File: src/rtl/controlador_escrita_registradores.sv
// Register-bank writer: in-order result FIFO with load extension and RAW flags.
// Define ESCRITA_ENCAMINHAMENTO_EN to add the dado_encaminhado1/2 forwarding ports.
module controlador_escrita_registradores #(
   parameter int PROFUNDIDADE = 4,
   parameter int LARG_OCUP    = $clog2(PROFUNDIDADE) + 1
) (
   input  logic                 clock,
   input  logic                 reset_n,
   input  logic                 alu_valido,
   output logic                 alu_pronto,
   input  logic [4:0]           alu_rd,
   input  logic [31:0]          alu_dado,
   input  logic                 mem_valido,
   output logic                 mem_pronto,
   input  logic [4:0]           mem_rd,
   input  logic [31:0]          mem_dado,
   input  logic [2:0]           mem_funct3,
   output logic                 reg_escrita,
   output logic [4:0]           endereco_regd,
   output logic [31:0]          dado_escrita,
   input  logic [4:0]           consulta_reg1,
   input  logic [4:0]           consulta_reg2,
   output logic                 pendente1,
   output logic                 pendente2,
   output logic [LARG_OCUP-1:0] ocupacao,
   output logic                 vazio
`ifdef ESCRITA_ENCAMINHAMENTO_EN
   ,
   output logic [31:0]          dado_encaminhado1,
   output logic [31:0]          dado_encaminhado2
`endif
);

   localparam int LARG_PTR = $clog2(PROFUNDIDADE);
   localparam logic [LARG_OCUP:0] P_EXT = (LARG_OCUP+1)'(PROFUNDIDADE);

   logic [4:0]              r_rd   [PROFUNDIDADE];
   logic [31:0]             r_dado [PROFUNDIDADE];
   logic [PROFUNDIDADE-1:0] r_val;
   logic [LARG_PTR-1:0]     r_rp;
   logic [LARG_PTR-1:0]     r_wp;
   logic [LARG_OCUP-1:0]    r_ocup;

   logic                    w_vazio;
   logic                    w_pop;
   logic [LARG_OCUP:0]      w_livres;
   logic                    w_push_mem;
   logic                    w_push_alu;
   logic [1:0]              w_npush;
   logic [LARG_PTR-1:0]     w_wp_alu;
   logic [31:0]             w_dado_mem;

   function automatic logic [31:0] f_formata(input logic [31:0] d,
                                             input logic [2:0]  f);
      case (f)
         3'b000:  return {{24{d[7]}}, d[7:0]};
         3'b001:  return {{16{d[15]}}, d[15:0]};
         3'b100:  return {24'd0, d[7:0]};
         3'b101:  return {16'd0, d[15:0]};
         default: return d;
      endcase
   endfunction

   assign w_vazio  = (r_ocup == '0);
   assign w_pop    = ~w_vazio;
   // Slots free once this cycle's head has been written to the bank
   assign w_livres = P_EXT - {1'b0, r_ocup}
                   + {{LARG_OCUP{1'b0}}, ~w_vazio};

   assign mem_pronto = (w_livres != '0);
   assign alu_pronto = mem_valido ? (w_livres >= (LARG_OCUP+1)'(2))
                                  : (w_livres != '0);

   assign w_push_mem = mem_valido & mem_pronto & (mem_rd != 5'd0);
   assign w_push_alu = alu_valido & alu_pronto & (alu_rd != 5'd0);
   assign w_npush    = {1'b0, w_push_mem} + {1'b0, w_push_alu};
   assign w_wp_alu   = w_push_mem ? r_wp + LARG_PTR'(1) : r_wp;
   assign w_dado_mem = f_formata(mem_dado, mem_funct3);

   always_ff @(posedge clock) begin
      if (!reset_n) begin
         r_rp   <= '0;
         r_wp   <= '0;
         r_ocup <= '0;
         r_val  <= '0;
         for (int i = 0; i < PROFUNDIDADE; i++) begin
            r_rd[i]   <= '0;
            r_dado[i] <= '0;
         end
      end else begin
         // Pop first so a push into the freed slot keeps its valid bit
         if (w_pop) begin
            r_val[r_rp] <= 1'b0;
            r_rp        <= r_rp + LARG_PTR'(1);
         end
         if (w_push_mem) begin
            r_rd[r_wp]   <= mem_rd;
            r_dado[r_wp] <= w_dado_mem;
            r_val[r_wp]  <= 1'b1;
         end
         if (w_push_alu) begin
            r_rd[w_wp_alu]   <= alu_rd;
            r_dado[w_wp_alu] <= alu_dado;
            r_val[w_wp_alu]  <= 1'b1;
         end
         r_wp   <= r_wp + LARG_PTR'(w_npush);
         r_ocup <= r_ocup + LARG_OCUP'(w_npush)
                 - LARG_OCUP'(w_pop);
      end
   end

   assign reg_escrita   = ~w_vazio;
   assign endereco_regd = w_vazio ? 5'd0  : r_rd[r_rp];
   assign dado_escrita  = w_vazio ? 32'd0 : r_dado[r_rp];
   assign ocupacao      = r_ocup;
   assign vazio         = w_vazio;

`ifdef ESCRITA_ENCAMINHAMENTO_EN
   logic [31:0] w_fwd1;
   logic [31:0] w_fwd2;
   assign dado_encaminhado1 = w_fwd1;
   assign dado_encaminhado2 = w_fwd2;
`endif

   // Scan oldest to youngest so the last match is the youngest
   always_comb begin
      pendente1 = 1'b0;
      pendente2 = 1'b0;
`ifdef ESCRITA_ENCAMINHAMENTO_EN
      w_fwd1 = '0;
      w_fwd2 = '0;
`endif
      for (int i = 0; i < PROFUNDIDADE; i++) begin
         logic [LARG_PTR-1:0] w_idx;
         w_idx = r_rp + LARG_PTR'(i);
         if (r_val[w_idx] && consulta_reg1 != 5'd0
             && r_rd[w_idx] == consulta_reg1) begin
            pendente1 = 1'b1;
`ifdef ESCRITA_ENCAMINHAMENTO_EN
            w_fwd1 = r_dado[w_idx];
`endif
         end
         if (r_val[w_idx] && consulta_reg2 != 5'd0
             && r_rd[w_idx] == consulta_reg2) begin
            pendente2 = 1'b1;
`ifdef ESCRITA_ENCAMINHAMENTO_EN
            w_fwd2 = r_dado[w_idx];
`endif
         end
      end
   end

endmodule

File: config.mk
export PLATFORM = ihp-sg13g2
export DESIGN_NAME = controlador_escrita_registradores
export DESIGN_NICKNAME = d
export VERILOG_FILES = /design/src/rtl/controlador_escrita_registradores.sv
export SDC_FILE = /design/constraint.sdc
export NUM_CORES = 1
export LEC_CHECK = 0
export ABC_AREA = 1
export BUFFER_PORTS_ARGS = -buffer_cell sg13g2_buf_2
export CAP_MARGIN = 20
export CORE_MARGIN = 20
export CORE_UTILIZATION = 35
export DETAILED_ROUTE_END_ITERATION = 8
export PLACE_DENSITY = 0.62
export SLEW_MARGIN = 30
export SYNTH_ARGS = -nofsm -noshare
export SYNTH_HDL_FRONTEND = slang
export SYNTH_SLANG_ARGS = --single-unit
File: constraint.sdc
create_clock -name clock -period 2 [get_ports clock]
set_clock_uncertainty 0.2 [all_clocks]
set_input_delay 0.4 -clock clock [delete_from_list [all_inputs] [get_ports clock]]
set_output_delay 0.4 -clock clock [all_outputs]
set_load 0.03 [all_outputs]
==> flow_metrics.py, run 1 <==
metrics = {
    "status": {
        "status": "complete, but fails checks",
        "violations": "max-fanout violations, negative setup slack",
    },
    "synth": {
        "synth_common_cells": "266 x nand2_1, 198 x a21oi_1, 163 x nor2_1, 161 x dfrbpq_1, 146 x inv_1",
        "ys_seq_area_frac": 0.403,
        "synth_compound_area_frac": 0.181,
        "synthCells": 1493,
        "synth_area_um2": 19600,
        "avgSynthCellArea_um2": 13.1,
        "synth-simple-area-share": 0.269,
        "synth-xor-area-share": 0.0304,
        "synth_area_leaders": "dfrbpq_1 40%, nand2_1 9.9%, a21oi_1 9.2%, nor2_1 6.0%, a22oi_1 4.4%",
        "yosysUniqueCellTypes": 32,
        "synth_comb_area_leader": "simple AND/OR/NAND/NOR gates",
        "synth_top_area_cell": "dfrbpq_1",
        "synth_seq_cells": 161,
        "ys_warn_count": 1,
        "synth_mux_area_frac": 0,
        "synth_flop_cell": "dfrbpq_1",
        "synth.most_common_cell": "nand2_1",
        "synthDominantCellAreaShare": 0.403,
    },
    "critical_path": {
        "worstSetupPathType": "flop to primary output",
        "cp-end-kind": "primary output",
        "crit_fanout": 6,
        "arrival_ns": 1.63,
        "required_ns": 1.40,
        "start_kind": "flop",
        "reg2reg_slack_ns": 0.17,
    },
    "timing": {
        "grt_setup_unrepaired": "true",
        "setup-violations-final": 2,
        "fmax_ghz": 0.449,
        "hold_ws_ns": 0.0559,
        "slew_viol_final": 0,
        "finalHoldViolations": 0,
        "fanout_violations": 1,
        "fin_crit_ns": 2.23,
        "timing.final.crit_share": 1.11,
        "worst_slack_ns": -0.230,
        "worst_pin_slew_ns": 0.259,
        "max_slew_margin": 0.897,
    },
    "finish": {
        "fillers": 3366,
        "nets": 2027,
        "area_growth_pct": 29.6,
        "antennaDiodeCount": 0,
        "drive_above_1_share": 0.199,
    },
    "power": {
        "switching_share": 0.323,
        "p_clk_frac": 0.226,
        "power_mw": 15.5,
        "p_int_mw": 10.5,
        "p_per_area_nw_per_um2": 610,
        "p_switching_mw": 5.00,
        "ir_worst_vdd_mv": 13.8,
        "combPwrFrac": 0.422,
        "p_leak_nw": 1970,
        "seqPwrFrac": 0.352,
    },
    "placed_design": {
        "routabilityCongestion": 0.536,
        "numPortBuffers": 136,
        "hpwl_mm": 39.3,
    },
    "clock_tree": {
        "cts_buffer_depth": 3,
        "htreeDepth": 5,
        "numCtsBuffers": 49,
        "cts_root_buf": "buf_8",
        "clock-sinks": 161,
        "tritoncts": "built",
        "clk_latency_ns": 0.37,
        "path_clk_slew_ns": 0.03,
    },
    "detailed_routing": {
        "avgRoutedWirePerCell_um": 26.0,
        "drt_wl_total_mm": 50.2,
        "vias": 10800,
        "drt_iter0_markers": 450,
        "routed_via_density": 5.58,
        "first_pass_iters": 5,
        "drc_errors": 0,
        "ant_nets": 0,
    },
    "grt": {
        "grt_max_degree": 17,
        "grt_pass1_wl_mm": 74.2,
        "grt_overflow_total": 0,
        "antenna_found_initial": 0,
        "grtUsageTotal": 0.0833,
        "grt_pass1_vias": 10800,
    },
    "die": {
        "die_h_um": 277,
        "core_um2": 54500,
        "core.rowCount": 61,
        "taps": 0,
        "ios": 137,
        "die_x_um": 277,
        "initial_core_util": 0.360,
        "die_area_um2": 76500,
    },
    "job": {
        "cap_violations": 0,
    },
    "worst_hold_path": {
        "min_path_type": "input port to flop",
    },
}
[placed cells by master, fill, tap and decap left out]
cell	synthesis	routed
nor2_2	13	20
nor3_2	0	1
a21oi_2	1	28
nor2b_1	5	5
buf_4	13	25
buf_16	2	25
nand3b_1	1	1
nand2b_1	74	74
dfrbpq_1	161	157
nor3_1	11	10
nand2b_2	1	1
nand3_1	93	93
inv_4	2	3
and2_2	2	2
dfrbpq_2	0	4
a22oi_1	80	80
nand4_1	4	4
inv_2	1	2
buf_8	27	96
nand2_2	8	17
nor4_1	2	2
buf_1	40	84
nor2_1	163	156
and2_1	17	17
buf_2	24	157
xnor2_1	40	40
o21ai_1	91	91
inv_8	2	4
nand2_1	266	257
inv_1	146	143
a21o_1	3	3
tiehi	1	161
xor2_1	1	1
a21oi_1	198	171
[power groups by stage]
| stage | clock network, mW | logic [mW] | registers (mW) |
|---|---|---|---|
| floorplan | 0 | 3.55 | 5.37 |
| global placement | 0 | 5.07 | 5.44 |
| detailed placement | 0 | 5.12 | 5.44 |
| CTS | 3.52 | 5.64 | 5.43 |
| global route | 3.66 | 7.08 | 5.48 |
| finish | 3.50 | 6.53 | 5.44 |
[metal layers]
layer | up-vias | GRT usage | routed length, µm
Metal5 | - | 0 | 9
Metal4 | 4 | 0.00101 | 1330
Metal3 | 239 | 0.143 | 23400
Metal2 | 4830 | 0.194 | 25400
Metal1 | 5725 | - | -
[what timing repair did]
action,in CTS,in global routing
gates resized for setup,91,108
gates cloned,0,0
hold buffers,0,0
pin swaps,15,53
setup endpoints to repair,38,40
setup buffers,9,16
[kinds of logic (layout without fill, tap and decap cells)]
family | count (synthesis) | after routing
compound gates | 373 | 373
xor+xnor | 41 | 41
buf+inv | 257 | 539
flops | 161 | 161
other cells | 1 | 161
simple gates | 660 | 660
[through the flow]
step	cell area (µm²)	TNS, ns	utilization	worst slack [ns]	instances
after floorplan	20800	0	-	0.169	1653
after global placement	22500	-0.00849	0.413	-0.00685	1860
after detailed placement	22500	-0.487	0.413	-0.0390	1860
after CTS	24500	-0.474	0.450	-0.242	1919
after global routing	25400	-1.73	0.466	-0.401	1935
final	25400	-0.438	0.466	-0.230	1935
[worst paths after layout]
kind / startpoint / end / cells past startpoint
min: alu_dado[6] / r_dado[1][6]$_DFFE_PP_ / 3
max reg2reg: ocupacao[1]$_SDFF_PN0_ / r_dado[3][29]$_DFFE_PP_ / 13
min reg2reg: r_dado[0][8]$_DFFE_PP_ / r_dado[0][8]$_DFFE_PP_ / 2
max: r_rp[0]$_SDFFE_PN0N_ / pendente1 / 12
[area by class of cell]
class	count	area, µm²	share of cell area
Clock buffer	49	1500	0.0593
Clock inverter	1	5.44	0.000214
Inverter	151	893	0.0352
Timing Repair Buffer	338	4290	0.169
Tie cell	161	1170	0.0460
Sequential cell	161	7890	0.311
Multi-Input combinational cell	1074	9620	0.379
[critical path: stages (launching register included)]
cell      delay, ns
dfrbpq_2       0.24
inv_4          0.05
nor2_2         0.07
nor2_2         0.05
buf_8          0.08
buf_8          0.08
o21ai_1        0.18
xnor2_1        0.13
nand3_1        0.13
nor2_2         0.06
nor2_1         0.05
nand2_2        0.04
buf_8          0.08
[flip-flops by register name, indices dropped and copies added (netlist names), named ones only]
name and flops:
r_rp 2, r_wp 2, r_val 4, ocupacao 3
r_rd 20, r_dado 128
Note: power is estimated with default switching activity, not from simulation.
==> run 2, diff against run 1 <==
==> constraint.sdc (replaced) <==
create_clock -name clock -period 2 [get_ports clock]
set_clock_uncertainty 0.2 [all_clocks]
set_input_delay 0.3 -clock clock [delete_from_list [all_inputs] [get_ports clock]]
set_output_delay 0.3 -clock clock [all_outputs]
set_load 0.03 [all_outputs]
==> run 2 against run 1 <==
The run still ends with max-fanout violations, negative setup slack unresolved. Sequential share of layout area is 0.61 points higher. Die area stayed put. Largest power group unchanged. Critical path depth is 2 higher. Fmax is 2.6% higher. Clock-buffer cell count stayed put. Critical endpoint is now pendente2.
==> flow_metrics.py, run 2 (synthesis results as in run 1) <==
metrics = {
    "power": {
        "seqPwrFrac": 0.374,
        "switching_share": 0.330,
        "ir_worst_vdd_mv": 16.1,
        "p_int_mw": 9.73,
        "p_per_area_nw_per_um2": 584,
        "p_clk_frac": 0.238,
        "p_switching_mw": 4.80,
        "p_leak_nw": 1980,
        "combPwrFrac": 0.388,
    },
    "grt": {
        "grt_overflow_total": 0,
        "use_metal3": 0.142,
        "grt_pass1_vias": 11200,
        "grt_pass1_wl_mm": 76.7,
        "grt_max_degree": 17,
        "metal4_usage": 0.00196,
        "grt-busiest-layer": "Metal2",
        "antenna_found_initial": 0,
        "grtUsageTotal": 0.0858,
        "use_metal2": 0.206,
    },
    "critical_path": {
        "arrival_ns": 1.67,
        "start_kind": "flop",
        "path_buf_inv": 5,
        "max_stage_delay_ns": 0.21,
        "crit_fanout": 7,
        "worstSetupPathType": "flop to primary output",
        "crit_path_top_delay_cell": "dfrbpq_2",
        "reg2reg_slack_ns": -0.13,
        "crit_family": "simple AND/OR/NAND/NOR gates",
        "cp-end-kind": "primary output",
        "crit_chain": "inv_4 > nor2_2 > buf_2 > nor2_2 > buf_2 > inv_4 > o21ai_1 > nand2_1 > nor2_2 > nand3_1 > nor2b_1 > nor2_1 > nand3_1 > buf_2",
        "required_ns": 1.50,
    },
    "job": {
        "cap_violations": 0,
    },
    "finish": {
        "largest_reg_flops": 128,
        "reg_top3": "r_dado: 128 flops, r_rd: 20 flops, r_val: 4 flops",
        "top_register": "r_dado",
        "nets": 2077,
        "antennaDiodeCount": 0,
        "final_cell_mix": "260 x nand2_1, 196 x buf_2, 187 x a21oi_1",
        "layout_commonest_cell": "nand2_1",
        "drive_above_1_share": 0.171,
        "finalInstanceArea_um2": 24900,
        "area_growth_pct": 27.0,
        "utilization": 0.457,
    },
    "detailed_routing": {
        "routed_via_density": 5.57,
        "drc_errors": 0,
        "first_pass_iters": 5,
        "avgRoutedWirePerCell_um": 25.4,
        "drt_iter0_markers": 572,
        "vias": 11100,
        "ant_nets": 0,
        "drt_wl_total_mm": 50.4,
    },
    "timing": {
        "timing.final.crit_share": 1.09,
        "fmax_ghz": 0.460,
        "fanout_violations": 1,
        "finalHoldViolations": 0,
        "max_slew_margin": 0.897,
        "slew_viol_final": 0,
        "worst_pin_slew_ns": 0.258,
        "grt_setup_unrepaired": "true",
        "worst_slack_ns": -0.172,
        "setup-violations-final": 3,
        "fin_crit_ns": 2.17,
    },
    "status": {
        "violations": "max-fanout violations, negative setup slack",
        "status": "complete, but fails checks",
    },
    "die": {
        "initial_core_util": 0.360,
        "ios": 137,
        "core.rowCount": 61,
        "die_x_um": 277,
        "taps": 0,
        "die_h_um": 277,
        "die_area_um2": 76500,
        "core_um2": 54500,
    },
    "worst_hold_path": {
        "min_path_type": "input port to flop",
    },
    "placed_design": {
        "hpwl_mm": 39.4,
        "routabilityCongestion": 0.527,
        "place_area_um2": 22000,
        "numPortBuffers": 136,
        "post-place-ws_ns": -0.0377,
    },
    "clock_tree": {
        "numCtsBuffers": 49,
        "clk_latency_ns": 0.37,
        "cts_root_buf": "buf_8",
        "clock-sinks": 161,
        "cts_buffer_depth": 3,
        "tritoncts": "built",
        "path_clk_slew_ns": 0.03,
        "htreeDepth": 5,
    },
}
## run 2: changes by cell type in the layout (fill, tap and decap cells not counted), sizes merged
cell,delta
buf,+12
dlygate4sd3,+38
## run 2: area by class of cell
type / count / area (µm²)
Sequential cell: 161 / 7890
Tie cell: 161 / 1170
Clock inverter: 1 / 5.44
Clock buffer: 49 / 1500
Fill cell: 3387 / 29600
Timing Repair Buffer: 388 / 3900
Inverter: 151 / 878
Multi-Input combinational cell: 1074 / 9540
## run 2: worst register-to-register path: cells and delay by family, from the launching register on
family          cells  stage delay (ns)
simple gates        1             0.06
compound gates      2             0.19
buf+inv            21             1.33
flops               1             0.22
## run 2: metrics by stage
| stage | cells | setup TNS [ns] | total power [mW] | hold WS, ns |
|---|---|---|---|---|
| floorplan | 1653 | 0 | 8.92 | 0.0670 |
| global placement | 1853 | -0.0942 | 10.4 | 0.0793 |
| detailed placement | 1853 | -0.392 | 10.4 | 0.0817 |
| CTS | 1971 | -0.348 | 14.3 | 0.0235 |
| global route | 1985 | -0.869 | 15.3 | 0.0418 |
| finish | 1985 | -0.463 | 14.5 | 0.0443 |
## run 2: path summary, 6_finish.rpt
kind,start,to,cells after the start
max,r_rp[0]$_SDFFE_PN0N_,pendente2,14
min,mem_rd[2],r_rd[2][2]$_DFFE_PP_,5
max reg2reg,r_rp[0]$_SDFFE_PN0N_,r_val[1]$_SDFF_PN0_,24
min reg2reg,r_dado[1][18]$_DFFE_PP_,r_dado[1][18]$_DFFE_PP_,2
## run 2: power by group through the flow
stage | combinational, mW | sequential (mW) | clock (mW)
after global routing | 6.20 | 5.48 | 3.63
after CTS | 5.38 | 5.44 | 3.49
final | 5.64 | 5.43 | 3.46
after floorplan | 3.55 | 5.37 | 0
after global placement | 4.92 | 5.44 | 0
after detailed placement | 4.98 | 5.45 | 0
## run 2: timing repair
action                     in CTS  in global routing
pin swaps                      15                 13
setup endpoints to repair      39                154
gates cloned                    0                  0
resized for setup              58                 45
hold buffers                   38                  0
setup buffers                  30                 17
hold endpoints to repair      144                  0
## run 2: per-layer routing
metal / wire length, µm / up-vias
Metal4: 2020 / 0
Metal5: 0 / -
Metal1: - / 5817
Metal2: 25500 / 4904
Metal3: 22900 / 333
==> run 3, diff against run 2 <==
- ABC_AREA: 1 -> unset
- CORE_ASPECT_RATIO: unset -> 0.6
==> run 3 against run 2 <==
The flow still finishes with violations (max-fanout violations, negative setup slack). Critical endpoint is now pendente1. Final cell count shrank 25%. Fmax grew 2.1%. Worst hold slack lost 0.0089 ns. Sequential share of layout area grew 1.2 points. Critical path depth shrank 6. Synthesized cell count shrank 29%. Clock power grew 41%. Non-clock buffer count shrank 79. Clock-buffer cell count is the same. Highest routed layer unchanged.
==> flow_metrics.py, run 3 <==
metrics = {
    "status": {
        "status": "complete, but fails checks",
        "violations": "max-fanout violations, negative setup slack",
    },
    "placed_design": {
        "dp_cells": 1408,
        "place_area_um2": 21300,
        "routabilityCongestion": 0.514,
        "hpwl_mm": 36.9,
        "numPortBuffers": 136,
    },
    "detailed_routing": {
        "ant_nets": 0,
        "drt_iter0_markers": 355,
        "routed_via_density": 5.97,
        "drc_errors": 0,
        "vias": 8836,
        "wl_metal2_mm": 22.5,
        "wl_metal4_um": 782,
        "first_pass_iters": 6,
        "avgRoutedWirePerCell_um": 31.4,
        "top_layer": "Metal4",
        "drt_wl_total_mm": 46.5,
        "metal3_length_mm": 23.2,
    },
    "critical_path": {
        "path_buf_inv": 2,
        "arrival_ns": 1.63,
        "crit_path_top_delay_cell": "dfrbpq_2",
        "path_common_cell": "buf_8",
        "worstSetupPathType": "flop to primary output",
        "crit_fanout": 8,
        "crit_family": "simple AND/OR/NAND/NOR gates",
        "start_kind": "flop",
        "max_stage_delay_ns": 0.21,
        "required_ns": 1.50,
        "reg2reg_slack_ns": 0.10,
        "cp-end-kind": "primary output",
        "crit_chain": "buf_8 > mux2_2 > mux2_1 > xnor2_1 > nand4_1 > nor4_1 > or4_1 > buf_8",
    },
    "power": {
        "p_per_area_nw_per_um2": 515,
        "ir_worst_vdd_mv": 13.4,
        "p_leak_nw": 1920,
        "power_mw": 12.4,
    },
    "die": {
        "die_h_um": 220,
        "taps": 0,
        "initial_core_util": 0.363,
        "die_x_um": 340,
        "core_um2": 52100,
        "die_area_um2": 74900,
        "core.rowCount": 46,
        "ios": 137,
    },
    "clock_tree": {
        "clock-sinks": 161,
        "clk_latency_ns": 0.30,
        "cts_buffer_depth": 3,
        "path_clk_slew_ns": 0.02,
        "cts_root_buf": "buf_16",
        "htreeDepth": 5,
        "numCtsBuffers": 49,
        "tritoncts": "built",
    },
    "timing": {
        "fin_crit_ns": 2.13,
        "fmax_ghz": 0.470,
        "finalHoldViolations": 0,
        "max_slew_margin": 0.871,
        "grt_setup_unrepaired": "true",
        "timing.final.crit_share": 1.06,
        "slew_viol_final": 0,
        "hold_ws_ns": 0.0355,
        "worst_pin_slew_ns": 0.323,
        "fanout_violations": 1,
        "setup-violations-final": 2,
        "worst_slack_ns": -0.127,
    },
    "finish": {
        "area_growth_pct": 26.9,
        "stdcell_count": 1480,
        "antennaDiodeCount": 0,
        "utilization": 0.461,
        "layout_commonest_cell": "buf_2",
        "nets": 1572,
        "largest_reg_flops": 128,
        "drive_above_1_share": 0.199,
        "reg_top3": "r_dado: 128 flops, r_rd: 20 flops, r_val: 4 flops",
        "finalInstanceArea_um2": 24000,
        "top_register": "r_dado",
        "final_cell_mix": "167 x buf_2, 161 x tiehi, 157 x dfrbpq_1",
    },
    "grt": {
        "grt_overflow_total": 0,
        "grt_max_degree": 17,
        "antenna_found_initial": 0,
        "grt_pass1_vias": 9498,
        "grtUsageTotal": 0.0798,
        "grt_pass1_wl_mm": 69.2,
    },
    "synth": {
        "synth_area_um2": 18900,
        "synth_flop_cell": "dfrbpq_1",
        "synth_comb_area_leader": "simple AND/OR/NAND/NOR gates",
        "synth-xor-area-share": 0.0376,
        "synth-simple-area-share": 0.162,
        "synth_mux_area_frac": 0.151,
        "synth_common_cells": "161 x dfrbpq_1, 122 x nand2_1, 86 x o21ai_1, 83 x and2_1, 73 x mux2_1",
        "synth_seq_cells": 161,
        "avgSynthCellArea_um2": 17.8,
        "synth_compound_area_frac": 0.142,
        "synth.most_common_cell": "dfrbpq_1",
        "synthDominantCellAreaShare": 0.417,
        "synth_area_leaders": "dfrbpq_1 42%, mux4_1 8.1%, mux2_1 7.0%, a21o_1 4.7%, nand2_1 4.7%",
        "ys_seq_area_frac": 0.417,
        "synthCells": 1062,
        "ys_warn_count": 1,
        "yosysUniqueCellTypes": 35,
        "synth_top_area_cell": "dfrbpq_1",
    },
    "job": {
        "cap_violations": 0,
    },
    "worst_hold_path": {
        "min_path_type": "input port to flop",
    },
}
[run 3: cell types whose count changed after synthesis, sizes merged, moves of 14 or more]
| cell | delta |
|---|---|
| a21oi | -172 |
| nor2 | -159 |
| nand2 | -136 |
| inv | -117 |
| mux2 | +73 |
| nand2b | -70 |
| a21o | +67 |
| and2 | +65 |
| nand3 | -42 |
| mux4 | +40 |
| or2 | +21 |
| a22oi | -14 |
[run 3: final timing paths]
kind / start / to / cells past startpoint
setup reg to reg: ocupacao[2]$_SDFF_PN0_ / r_dado[2][21]$_DFFE_PP_ / 9
setup / recovery: r_rp[1]$_SDFFE_PN0N_ / pendente1 / 8
hold / removal: mem_dado[2] / r_dado[2][2]$_DFFE_PP_ / 3
hold reg to reg: r_dado[2][3]$_DFFE_PP_ / r_dado[2][3]$_DFFE_PP_ / 2
[run 3: final cells by class]
type	instances	area, µm²
clock buffer	49	2220
clock inverter	1	5.44
fill	3054	28100
inverter	34	187
multi-input combinational	765	9350
sequential	161	7890
tie	161	1170
timing repair buffer	309	3180
[run 3: cells by family after synthesis]
logic type,Yosys count
muxes,113
buffers and inverters,135
DFF,161
AOI/OAI and AO/OA,253
xor gates and xnor gates,49
other,1
and+or+nand+nor,350
[run 3: worst register-to-register path, stage delays in order, from the launching register on]
cell and delay [ns]:
dfrbpq_1 0.17, nor2b_2 0.11, a221oi_1 0.26, buf_2 0.20
and2_1 0.19, buf_2 0.16, buf_8 0.10, o21ai_1 0.13
o21ai_1 0.14, a21o_1 0.10
[run 3: layer usage]
metal,track usage,vias up
Metal5,0,-
Metal3,0.148,131
Metal1,-,4586
Metal4,0.00189,0
Metal2,0.172,4119
[run 3: timing repair]
item,CTS,global route
setup buffers,6,12
pin swaps,7,6
hold buffers,2,2
endpoints found under the setup margin,28,86
gates cloned,0,0
hold endpoints to repair,2,2
resized for setup,28,19
[run 3: power breakdown]
group | internal (mW) | switching (mW)
Combinational | 1.34 | 1.19
Sequential | 4.80 | 0.162
Clock | 3.55 | 1.32
[run 3: stage by stage]
stage                     setup slack (ns)  setup TNS (ns)
after floorplan                      0.141               0
after global placement             -0.0575          -0.802
after detailed placement           -0.0663           -1.74
after CTS                          -0.0890          -0.171
after global routing                -0.216          -0.814
final                               -0.127          -0.196
